### src/rtl/fifo_pkg.sv
// Shared definitions for the fifo put/get schedulers: width helpers, default widths and the
// arbiter state encoding.
package fifo_pkg;

  typedef enum logic {
    StIdle = 1'b0,
    StBusy = 1'b1
  } arb_state_e;

  // Width of an index into a set of n items; never narrower than one bit.
  function automatic int unsigned idx_width(input int unsigned n);
    return (n > 1) ? $clog2(n) : 1;
  endfunction

  localparam int unsigned DEFAULT_NUM_REQUESTERS = 4;
  localparam int unsigned DEFAULT_MAX_BURST      = 4;
  localparam int unsigned OWNER_W = idx_width(DEFAULT_NUM_REQUESTERS);
  localparam int unsigned COUNT_W = idx_width(DEFAULT_MAX_BURST);

endpackage

### src/rtl/fifo_write_arbiter_rr_pick.sv
// Round-robin pick: first asserted request scanning upward from (ptr_i + 1) mod N with wrap.
module rr_pick
  import fifo_pkg::*;
#(
  parameter int unsigned N = 4,
  localparam int unsigned W = idx_width(N)
) (
  input  logic [N-1:0] req_i,
  input  logic [W-1:0] ptr_i,
  output logic         valid_o,
  output logic [W-1:0] idx_o
);

  int unsigned  cand;
  logic [W-1:0] cand_idx;

  // Scan from the farthest candidate down so the nearest one after ptr_i wins.
  always_comb begin
    valid_o  = 1'b0;
    idx_o    = '0;
    cand     = 0;
    cand_idx = '0;
    for (int i = N; i >= 1; i--) begin
      cand     = (int'(ptr_i) + i) % N;
      cand_idx = W'(cand);
      if (req_i[cand_idx]) begin
        valid_o = 1'b1;
        idx_o   = cand_idx;
      end
    end
  end

endmodule

### src/rtl/fifo_write_arbiter.sv
// Round-robin burst arbiter sharing one fifo put port among NUM_REQUESTERS producers.
module fifo_write_arbiter
  import fifo_pkg::*;
#(
  parameter int unsigned NUM_REQUESTERS = 4,
  parameter int unsigned DATA_WIDTH     = 8,
  parameter int unsigned MAX_BURST      = 4,
  localparam int unsigned OwnerW = idx_width(NUM_REQUESTERS),
  localparam int unsigned CountW = idx_width(MAX_BURST)
) (
  input  logic                                 in_clock,
  input  logic                                 in_reset,
  input  logic [NUM_REQUESTERS-1:0]            in_request,
  input  logic [NUM_REQUESTERS*DATA_WIDTH-1:0] in_data,
  output logic [NUM_REQUESTERS-1:0]            out_grant,
  output logic [OwnerW-1:0]                    out_owner,
  output logic                                 out_busy,
  input  logic                                 in_full,
  output logic                                 out_put,
  output logic [DATA_WIDTH-1:0]                out_data
);

  arb_state_e          state_q, state_d;
  logic [OwnerW-1:0]   owner_q, owner_d;
  logic [OwnerW-1:0]   ptr_q, ptr_d;
  logic [CountW-1:0]   count_q, count_d;

  logic                busy, owner_req, xfer, last_item, release_own;
  logic [OwnerW-1:0]   pick_ptr, pick_idx;
  logic                pick_valid;
  logic [DATA_WIDTH-1:0] lanes [NUM_REQUESTERS];

  for (genvar g = 0; g < NUM_REQUESTERS; g++) begin : g_lane
    assign lanes[g] = in_data[g*DATA_WIDTH +: DATA_WIDTH];
  end

  assign busy        = (state_q == StBusy);
  assign owner_req   = in_request[owner_q];
  // The reset cycle never puts: the in-flight item is re-presented afterwards.
  assign xfer        = busy & owner_req & ~in_full & ~in_reset;
  assign last_item   = (count_q == CountW'(MAX_BURST - 1));
  assign release_own = busy & (~owner_req | (xfer & last_item));
  // On release the pointer becomes the old owner, so scan from there in the same cycle.
  assign pick_ptr    = busy ? owner_q : ptr_q;

  rr_pick #(
    .N (NUM_REQUESTERS)
  ) u_pick (
    .req_i   (in_request),
    .ptr_i   (pick_ptr),
    .valid_o (pick_valid),
    .idx_o   (pick_idx)
  );

  always_comb begin
    state_d = state_q;
    owner_d = owner_q;
    ptr_d   = ptr_q;
    count_d = count_q;
    case (state_q)
      StIdle: begin
        if (pick_valid) begin
          state_d = StBusy;
          owner_d = pick_idx;
          count_d = '0;
        end
      end
      StBusy: begin
        if (release_own) begin
          ptr_d   = owner_q;
          count_d = '0;
          if (pick_valid) begin
            owner_d = pick_idx;
          end else begin
            state_d = StIdle;
          end
        end else if (xfer) begin
          count_d = count_q + 1'b1;
        end
      end
      default: state_d = StIdle;
    endcase
  end

  always_ff @(posedge in_clock) begin
    if (in_reset) begin
      state_q <= StIdle;
      owner_q <= '0;
      ptr_q   <= OwnerW'(NUM_REQUESTERS - 1);
      count_q <= '0;
    end else begin
      state_q <= state_d;
      owner_q <= owner_d;
      ptr_q   <= ptr_d;
      count_q <= count_d;
    end
  end

  always_comb begin
    out_grant = '0;
    if (busy) begin
      out_grant[owner_q] = 1'b1;
    end
  end

  assign out_busy  = busy;
  assign out_owner = owner_q;
  assign out_put   = xfer;
  assign out_data  = xfer ? lanes[owner_q] : '0;

endmodule

### config.mk
export PLATFORM = asap7
export DESIGN_NAME = fifo_write_arbiter
export DESIGN_NICKNAME = d
export VERILOG_FILES = /design/src/rtl/fifo_pkg.sv /design/src/rtl/fifo_write_arbiter_rr_pick.sv /design/src/rtl/fifo_write_arbiter.sv
export SDC_FILE = /design/constraint.sdc
export NUM_CORES = 1
export LEC_CHECK = 0
export ABC_CLOCK_PERIOD_IN_PS = 390
export BUFFER_PORTS_ARGS = -buffer_cell BUFx4_ASAP7_75t_R
export CAP_MARGIN = 10
export CORE_UTILIZATION = 50
export CORNER = BC
export DETAILED_ROUTE_END_ITERATION = 7
export PLACE_DENSITY = 0.95
export SYNTH_ARGS = -nofsm -noshare
export SYNTH_HDL_FRONTEND = slang
export SYNTH_SLANG_ARGS = --single-unit
### constraint.sdc
# times in ps, capacitances in fF
create_clock -name in_clock -period 390 [get_ports in_clock]
set_input_delay 19.5 -clock in_clock [delete_from_list [all_inputs] [get_ports in_clock]]
set_output_delay 19.5 -clock in_clock [all_outputs]
set_load 5 [all_outputs]
==> results of run 1 <==
-- final cells by class --
| cell class | count | area share, % |
|---|---|---|
| Sequential cell | 7 | 10.5 |
| Inverter | 12 | 2.78 |
| Tap cell | 36 | 5.42 |
| Timing Repair Buffer | 54 | 28.4 |
| Clock buffer | 4 | 1.50 |
| Multi-Input combinational cell | 99 | 51.3 |
-- kinds of logic (layout without fill, tap and decap cells) --
kind of cell	count (synthesis)	count (layout)	share of synthesized area, %
buf+inv	21	70	9.77
simple gates	46	46	30.6
compound gates	53	53	44.2
flops	7	7	15.4
-- cells in the mapped netlist --
cell type and count:
BUFx2 6, OR2x2 11, BUFx6f 1, AO22x1 3, AOI211x1 2, AND2x2 18
AO32x1 1, DFFHQNx1 7, AO21x1 20, INVx2 1, NAND2x1 4, OAI21x1 5
OR4x1 2, AOI21x1 2, OA221x2 1, AND3x1 4, OR3x2 1, INVx1 11
OR3x1 1, OA211x2 16, OA22x2 1, OA21x2 2, NOR2x1 5, BUFx3 2
-- flip-flops by register name (all words and copies together), names as in the netlist --
signal     flops
ptr_q          2
out_owner      2
count_q        2
out_busy       1
-- where the power goes --
group          switching, mW  total [mW]  internal [mW]
Combinational         0.0350      0.0841         0.0491
Clock                 0.0112      0.0248         0.0135
Sequential           0.00835      0.0400         0.0316
-- metrics by stage --
| stage | util (%) | instance area [um2] |
|---|---|---|
| 3_3_place_gp | 77.4 | 19.1 |
| 6_report | 78.5 | 19.4 |
| 5_1_grt | 78.5 | 19.4 |
| 2_1_floorplan | - | 13.3 |
| 3_5_place_dp | 77.4 | 19.1 |
| 4_1_cts | 78.5 | 19.4 |
-- layer usage --
layer  global-route usage, %  up-vias  wire [um]
M1                         -      546          -
M2                      18.5      692        127
M3                      19.2       98        181
M4                      1.90       32         32
M5                      3.63        0         21
M6                         0        0          0
M7                         0        -          0
-- worst paths after layout --
check	endpoint	slack (ps)	start	cells past startpoint
worst max-delay path	out_data[7]	85	out_owner[0]$_SDFFE_PP0P_	5
worst min register to register	count_q[0]$_SDFFE_PP0P_	50	count_q[0]$_SDFFE_PP0P_	1
worst min-delay path	out_owner[1]$_SDFFE_PP0P_	18	in_reset	3
worst max register to register	count_q[1]$_SDFFE_PP0P_	154	out_owner[1]$_SDFFE_PP0P_	5
-- worst max-delay path, delay by kind of cell, from the launching register on --
family / cells / cell delay [ps]
compound gates: 2 / 55
flops: 1 / 89
simple gates: 1 / 16
buf+inv: 2 / 91
==> results.ini, run 1 <==
[run_status]
status=complete, no violations

[timing]
setup_viol=0
finalSetupTns_ps=0
fmax_mhz=3280
fin_skew_ps=1.18
period_needed_ps=305
hold_slack_ps=18.2
post-route-period-util_pct=78.2
rsz0062_at_grt=no
maxSlewHeadroom_pct=60.3
hold_viol=0
tightest_slew_ps=127
setup_slack_ps=84.9
slew_viol_final=0

[clock_tree]
cts_setup_buffers=0
ctsHoldBuffers=0
cts_tree=built
insertion_delay_ps=28
cts_resized=0
ctsLongestPathBuffers=2
cts_max_level=1
clk_pin_slew_ps=12
numCtsBuffers=3
clock_sinks=7
cts_root_buffer=BUFx2

[cells_and_area]
most-common-layout-cells=BUFx4, AO21x1, AND2x2
nNetsFinal=216
fillers=144
multi_input_area_um2=9.94
drive_gt1_share_pct=61.9
area_growth_pct=45.9
num_antenna_cells=0
ff_latch_area_um2=2.04
layout_commonest_cell=BUFx4
stdcell_count=212

[drt]
ant_nets=0
dr.pass1.iters=2
detail_route.wl_per_cell_um=1.71
vias=1368
drt-total-wl_um=363
drc=0
drt-initial-drc-count=20
vias_per_cell=6.45

[critical_path]
slowest_delay_ps=89
end_kind=output pin
crit_arrival_ps=286
required_ps=371
cpMaxStageDelayCell=DFFHQNx1
crit_chain=INVx1 -> AO21x1 -> OR2x2 -> OA211x2 -> BUFx4
cp_max_fo=26
worstSetupStartpointType=flip-flop
path_class=reg2out

[placed_design]
pre_cts_ws_ps=118
io_buffers=54
place_inst=208
dpl.hpwl_um=300
gp_congestion=0.481

[pwr]
report.power.total_uw=149
max-vdd-ir-drop_mv=2.75
leakagePower_nw=13.3
powerDensity_mw_per_mm2=7680

[die]
io_pins=55
die_w_um=7.15
start_util_pct=53.8
core_area_um2=24.7
die_h_um=7.15
rows=18
dieArea_um2=51.2

[synth]
yosysWarningCount=1
syn-instance-count=127
ys_types=24
syn_avg_cell_area_um2=0.105
synthTopCellsByArea=DFFHQNx1, OA211x2, AO21x1, AND2x2, OR2x2
syn_nets=166
synth_top_area_share_pct=15.4
syn_area_um2=13.3
ys_ff_latch=7
synth_area_leader_cell=DFFHQNx1
seq_area_frac_synth_pct=15.4

[grt]
grt_pass1_vias=1320
grt_max_degree=27
grt_pass1_wl_um=585
grtUsageTotal_pct=8.94
grt_overflow=0

[job]
maxCapViolCount=0

[min_path]
min_path_type=in2reg

Power figures use the tool's default switching activity.
==> run 2: changes to the inputs <==
--- a/config.mk
+++ b/config.mk
@@ -5,13 +5,13 @@
 export SDC_FILE = /design/constraint.sdc
 export NUM_CORES = 1
 export LEC_CHECK = 0
-export ABC_CLOCK_PERIOD_IN_PS = 390
+export ABC_CLOCK_PERIOD_IN_PS = 310
 export BUFFER_PORTS_ARGS = -buffer_cell BUFx4_ASAP7_75t_R
 export CAP_MARGIN = 10
-export CORE_UTILIZATION = 50
+export CORE_UTILIZATION = 47
 export CORNER = BC
 export DETAILED_ROUTE_END_ITERATION = 7
-export PLACE_DENSITY = 0.95
+export PLACE_DENSITY = 0.94
 export SYNTH_ARGS = -nofsm -noshare
 export SYNTH_HDL_FRONTEND = slang
 export SYNTH_SLANG_ARGS = --single-unit
==> constraint.sdc (replaced) <==
# times in ps, capacitances in fF
create_clock -name in_clock -period 310 [get_ports in_clock]
set_input_delay 15.5 -clock in_clock [delete_from_list [all_inputs] [get_ports in_clock]]
set_output_delay 15.5 -clock in_clock [all_outputs]
set_load 5 [all_outputs]
==> run 2 against run 1 <==
Clock power up 20%. Final cell count up 1.9%. Count of clock-buffer cells in the layout unchanged. Non-clock buffer count up 2. Sequential share of layout area down 0.13 points. Largest cell class unchanged. Worst setup slack worse by 42 ps. Global-route usage about the same. Routed wire length up 2.8%. Worst hold slack worse by 2.8 ps. Clock skew about the same. Utilization down 5.6 points.
==> results.ini, run 2 (synthesis gave the netlist of run 1 again) <==
[grt]
gr-usage-m4_pct=3.41  ; was 1.90%
grt_max_degree=23  ; was 27
grt_pass1_wl_um=597  ; was 585 um
grt_overflow=0  ; unchanged
grt_util_m3_pct=17.6  ; was 19.2%
grtUsageTotal_pct=8.93  ; was 8.94%
gr-max-usage-layer=M2  ; was M3
global_route.usage.m2_pct=20.0  ; was 18.5%
grt_pass1_vias=1363  ; was 1,320

[drt]
vias_per_cell=6.30  ; was 6.45
drt-initial-drc-count=31  ; was 20
ant_nets=0  ; unchanged
dr.pass1.iters=2  ; unchanged
drt-total-wl_um=373  ; was 363 um
detail_route.wl_per_cell_um=1.73  ; was 1.71 um
vias=1361  ; was 1,368
drc=0  ; unchanged

[critical_path]
cp_max_fo=22  ; was 26
end_kind=output pin  ; unchanged
reg2regPathDepth=6  ; was 5
crit_arrival_ps=252  ; was 286 ps
required_ps=295  ; was 371 ps
path_class=reg2out  ; unchanged
worstSetupStartpointType=flip-flop  ; unchanged

[clock_tree]
clk_pin_slew_ps=11  ; was 12 ps
ctsHoldBuffers=0  ; unchanged
ctsLongestPathBuffers=2  ; unchanged
numCtsBuffers=3  ; unchanged
clock_sinks=7  ; unchanged
cts_tree=built  ; unchanged
cts_max_level=1  ; unchanged
cts_resized=0  ; unchanged
insertion_delay_ps=27  ; was 28 ps
cts_setup_buffers=0  ; unchanged
cts_root_buffer=BUFx2  ; unchanged

[pwr]
p_seq_share_pct=23.5  ; was 26.9%
swShare_pct=36.3  ; was 36.6%
powerDensity_mw_per_mm2=9550  ; was 7680 mW/mm2
p_int_uw=119  ; was 94.3 uW
combPwrFrac_pct=60.6  ; was 56.5%
max-vdd-ir-drop_mv=4.49  ; was 2.75 mV
leakagePower_nw=13.5  ; was 13.3 nW
pwr-share-clk_pct=15.9  ; was 16.6%
report.power.total_uw=187  ; was 149 uW
p_switching_uw=68.0  ; was 54.5 uW

[cells_and_area]
drive_gt1_share_pct=62.4  ; was 61.9%
area_growth_pct=47.6  ; was 45.9%
layout_commonest_cell=BUFx4  ; unchanged
nNetsFinal=218  ; was 216
most-common-layout-cells=BUFx4, AO21x1, AND2x2  ; unchanged
num_antenna_cells=0  ; unchanged

[placed_design]
io_buffers=54  ; unchanged
dpl.hpwl_um=317  ; was 300 um
gp_congestion=0.533  ; was 0.481

[die]
dieArea_um2=53.5  ; was 51.2 um2
io_pins=55  ; unchanged
die_w_um=7.32  ; was 7.15 um
rows=19  ; was 18
die_h_um=7.32  ; was 7.15 um
core_area_um2=26.9  ; was 24.7 um2
start_util_pct=49.4  ; was 53.8%

[timing]
slew_viol_final=0  ; unchanged
tightest_slew_ps=91.6  ; was 127 ps
hold_viol=0  ; unchanged
setup_viol=0  ; unchanged
post-route-period-util_pct=86.1
finalSetupTns_ps=0  ; unchanged
period_needed_ps=267
rsz0062_at_grt=no  ; unchanged
fmax_mhz=3750
maxSlewHeadroom_pct=71.4  ; was 60.3%
fin_skew_ps=1.17  ; was 1.18 ps

[job]
maxCapViolCount=0  ; unchanged

[run_status]
status=complete, no violations  ; unchanged

[min_path]
worstHoldPathCells=3  ; unchanged
min_path_type=in2reg  ; unchanged

==> run 2: worst max-delay path: stages (launching register included) <==
cell	delay [ps]
DFFHQNx1	51
BUFx3	32
INVx1	45
AO21x1	30
OR2x2	16
OA211x2	24
BUFx4	22
==> run 2: per-layer routing <==
metal | vias up | wire length (um)
M7 | - | 0
M2 | 697 | 138
M5 | 0 | 6
M4 | 11 | 64
M6 | 0 | 0
M3 | 103 | 164
M1 | 550 | -
==> run 2: final timing paths <==
path / from / slack [ps] / to
hold reg to reg: ptr_q[0]$_SDFFE_PP1P_ / 50 / ptr_q[0]$_SDFFE_PP1P_
setup / recovery: out_owner[0]$_SDFFE_PP0P_ / 43 / out_data[3]
setup reg to reg: out_owner[1]$_SDFFE_PP0P_ / 102 / count_q[1]$_SDFFE_PP0P_
hold / removal: in_reset / 15 / out_owner[1]$_SDFFE_PP0P_
==> run 2: area by class of cell <==
cell class | instances | area, um2
fillers | 151 | 7.26
well taps | 38 | 1.11
clock buffers | 4 | 0.292
inverters | 12 | 0.539
repair buffers | 56 | 5.69
multi-input cells | 99 | 9.94
flip-flops and latches | 7 | 2.04
==> run 2: metrics by stage <==
step / hold WS, ps / worst slack, ps / util, % / cell area, um2 / std cells
CTS: 15.3 / 44.0 / 73.0 / 19.6 / 216
global route: 15.5 / 32.9 / 73.0 / 19.6 / 216
finish: 15.5 / 43.0 / 73.0 / 19.6 / 216
floorplan: 35.3 / 121 / - / 13.3 / 127
global placement: 44.8 / 80.1 / 71.9 / 19.3 / 212
detailed placement: 45.3 / 75.1 / 71.9 / 19.3 / 212
==> run 2: power by group through the flow <==
| stage | Sequential (mW) | Combinational [mW] | Clock (mW) |
|---|---|---|---|
| floorplan | 0.0436 | 0.0852 | 0 |
| global placement | 0.0447 | 0.112 | 0 |
| detailed placement | 0.0450 | 0.113 | 0 |
| CTS | 0.0440 | 0.114 | 0.0300 |
| global route | 0.0443 | 0.118 | 0.0317 |
| finish | 0.0440 | 0.114 | 0.0298 |
==> run 3: changes to the inputs <==
--- a/config.mk
+++ b/config.mk
@@ -11,7 +11,9 @@
 export CORE_UTILIZATION = 47
 export CORNER = BC
 export DETAILED_ROUTE_END_ITERATION = 7
-export PLACE_DENSITY = 0.94
+export PLACE_DENSITY = 0.93
 export SYNTH_ARGS = -nofsm -noshare
 export SYNTH_HDL_FRONTEND = slang
+export SYNTH_HIERARCHICAL = 1
+export SYNTH_MINIMUM_KEEP_SIZE = 0
 export SYNTH_SLANG_ARGS = --single-unit
==> run 3 against run 2 <==
Critical path depth unchanged. Clock power increased by 3%. Routed wire length down 4.6%. Count of clock-buffer cells in the layout unchanged. Utilization shrank 1.0 points. Area after synthesis grew 3.6%. Global-route usage decreased by 0.83 points. Combinational power up 11%. Clock skew up 0.35 ps. First-iteration DRC count unchanged. Critical endpoint unchanged. Highest routed layer unchanged.
==> results.ini, run 3 <==
[drt]
ant_nets=0  ; unchanged
dr.pass1.iters=2  ; unchanged
drt-total-wl_um=356  ; was 373 um
drt-initial-drc-count=31  ; unchanged
vias_per_cell=6.34  ; was 6.30
drc=0  ; unchanged
vias=1369  ; was 1,361
detail_route.wl_per_cell_um=1.65  ; was 1.73 um

[synth]
async_flop_share_pct=0  ; unchanged
ys_types=26  ; was 24
synth-main-ff-cell=DFFHQNx1  ; unchanged
syn_nets=167  ; was 166
syn_area_um2=13.8  ; was 13.3 um2
syn_avg_cell_area_um2=0.108  ; was 0.105 um2
syn-instance-count=128  ; was 127
synth_area_leader_cell=AO21x1  ; was DFFHQNx1
ys_ff_latch=7  ; unchanged
netlist_top_cells_count=AO21x1, AND2x2, INVx1  ; was AO21x1, AND2x2, OA211x2
synthTopCellsByArea=AO21x1, DFFHQNx1, AND2x2, OA211x2, AOI211x1  ; was DFFHQNx1, OA211x2, AO21x1, AND2x2, OR2x2
yosysMostFrequentCell=AO21x1  ; unchanged
seq_area_frac_synth_pct=14.8  ; was 15.4%
synth_top_area_share_pct=16.5  ; was 15.4%
yosysWarningCount=33  ; was 1

[job]
maxCapViolCount=0  ; unchanged

[min_path]
worstHoldEndpoint=out_owner[0]$_SDFFE_PP0P_  ; was out_owner[1]$_SDFFE_PP0P_
min-delay-start=in_reset  ; unchanged
worstHoldPathCells=2  ; was 3
min_path_type=in2reg  ; unchanged

[cells_and_area]
multi_input_area_um2=9.94  ; unchanged
stdcell_count=216  ; unchanged
final_core_util_pct=72.0  ; was 73.0%
area_growth_pct=43.4  ; was 47.6%
num_antenna_cells=0  ; unchanged
fillers=160  ; was 151
nNetsFinal=218  ; unchanged
ff_latch_area_um2=2.04  ; unchanged
most-common-layout-cells=BUFx4, AO21x1, AND2x2  ; unchanged
layout_commonest_cell=BUFx4  ; unchanged
drive_gt1_share_pct=60.7  ; was 62.4%

[timing]
slew_viol_final=0  ; unchanged
fmax_mhz=3460  ; was 3750 MHz
post-route-period-util_pct=93.3  ; was 86.1%
fin_skew_ps=1.52  ; was 1.17 ps
setup_viol=0  ; unchanged
finalSetupTns_ps=0  ; unchanged
period_needed_ps=289  ; was 267 ps
rsz0062_at_grt=no  ; unchanged
maxSlewHeadroom_pct=71.5  ; was 71.4%
hold_slack_ps=2.61  ; was 15.5 ps
hold_viol=0  ; unchanged
tightest_slew_ps=91.0  ; was 91.6 ps

[die]
die_w_um=7.41  ; was 7.32 um
start_util_pct=50.2  ; was 49.4%
core_area_um2=27.4  ; was 26.9 um2
io_pins=55  ; unchanged
dieArea_um2=54.9  ; was 53.5 um2
die_h_um=7.41  ; was 7.32 um
rows=19  ; unchanged

[pwr]
leakagePower_nw=13.3  ; was 13.5 nW
powerDensity_mw_per_mm2=10500  ; was 9550 mW/mm2
max-vdd-ir-drop_mv=5.75  ; was 4.49 mV

[clock_tree]
ctsLongestPathBuffers=2  ; unchanged
cts_max_level=1  ; unchanged
insertion_delay_ps=28  ; was 27 ps
numCtsBuffers=3  ; unchanged
clock_sinks=7  ; unchanged
cts_setup_buffers=0  ; unchanged
cts_root_buffer=BUFx2  ; unchanged
cts_resized=0  ; unchanged
clk_pin_slew_ps=12  ; was 11 ps
ctsHoldBuffers=0  ; unchanged
cts_tree=built  ; unchanged

[grt]
grt_pass1_vias=1298  ; was 1,363
grt_pass1_wl_um=596  ; was 597 um
grt_overflow=0  ; unchanged
grtUsageTotal_pct=8.10  ; was 8.93%
grt_max_degree=18  ; was 23

[critical_path]
rrSetupSlack_ps=58  ; was 102 ps
worstSetupStartpointType=flip-flop  ; unchanged
cp_max_fo=15  ; was 22
end_kind=output pin  ; unchanged
rr_startpoint=out_owner[1]$_SDFFE_PP0P_  ; unchanged
reg2regPathDepth=8  ; was 6
required_ps=295  ; about the same
path_class=reg2out  ; unchanged
r2r-end=out_owner[1]$_SDFFE_PP0P_  ; was count_q[1]$_SDFFE_PP0P_
crit_arrival_ps=274  ; was 252 ps

[placed_design]
place_inst=212  ; unchanged
gp_congestion=0.486  ; was 0.533
dpl.hpwl_um=300  ; was 317 um
io_buffers=54  ; unchanged

[run_status]
status=complete, no violations  ; unchanged

==> run 3: cell types whose count changed after synthesis, moves of 3 or more <==
cell	change
AND2x2	+3
OAI21x1	-5
AOI211x1	+4
AO21x1	+6
AO22x1	-3
OA211x2	-6
==> run 3: final cells by class <==
cell class | count | share of cell area, %
Tap cell | 38 | 5.61
Sequential cell | 7 | 10.3
Multi-Input combinational cell | 98 | 50.4
Clock buffer | 4 | 1.48
Timing Repair Buffer | 56 | 28.8
Inverter | 13 | 3.40
==> run 3: kinds of logic after synthesis <==
logic type             after synthesis  share of synthesized area (%)
buffers and inverters               23                           12.9
AOI/OAI and AO/OA                   53                           42.9
and+or+nand+nor                     45                           29.3
DFF                                  7                           14.8
==> run 3: worst max-delay path by stage <==
stage / cells after the start / slack [ps] / start / endpoint
2_1_floorplan: 10 / 64 / out_owner[1]$_SDFFE_PP0P_ / out_owner[1]$_SDFFE_PP0P_
3_5_place_dp: 6 / 55 / out_owner[1]$_SDFFE_PP0P_ / out_data[4]
6_report: 6 / 21 / out_owner[1]$_SDFFE_PP0P_ / out_data[3]
5_1_grt: 6 / 10 / out_owner[1]$_SDFFE_PP0P_ / out_data[3]
4_1_cts: 6 / 23 / out_owner[1]$_SDFFE_PP0P_ / out_data[4]
3_3_place_gp: 6 / 61 / out_owner[1]$_SDFFE_PP0P_ / out_data[2]
==> run 3: metal layers <==
| metal | up-vias | routed length (um) | GRT usage [%] |
|---|---|---|---|
| M7 | - | 0 | 0 |
| M6 | 0 | 0 | 0 |
| M5 | 0 | 16 | 2.83 |
| M4 | 32 | 27 | 1.32 |
| M3 | 109 | 174 | 16.3 |
| M2 | 682 | 137 | 18.7 |
| M1 | 546 | - | - |
==> run 3: worst max-delay path, cell delays in order, from the launching register on <==
cell      delay, ps
DFFHQNx1         67
INVx1            45
AO21x1           26
AO22x2           27
AND3x2           24
OA211x2          30
BUFx4            22
==> run 3: per-stage QoR <==
step | worst slack [ps] | cell area, um2 | total power [mW]
floorplan | 64.1 | 13.8 | 0.146
global placement | 61.1 | 19.4 | 0.176
detailed placement | 54.9 | 19.4 | 0.178
CTS | 23.2 | 19.7 | 0.208
global route | 10.1 | 19.7 | 0.215
finish | 20.8 | 19.7 | 0.208
==> run 3: report_power, final <==
part / switching, mW / internal, mW / leakage, nW / total (mW)
clock network: 0.0137 / 0.0170 / 0.174 / 0.0307
registers: 0.0112 / 0.0406 / 1.06 / 0.0518
logic: 0.0535 / 0.0722 / 12.1 / 0.126
total: 0.0783 / 0.130 / 13.3 / 0.208
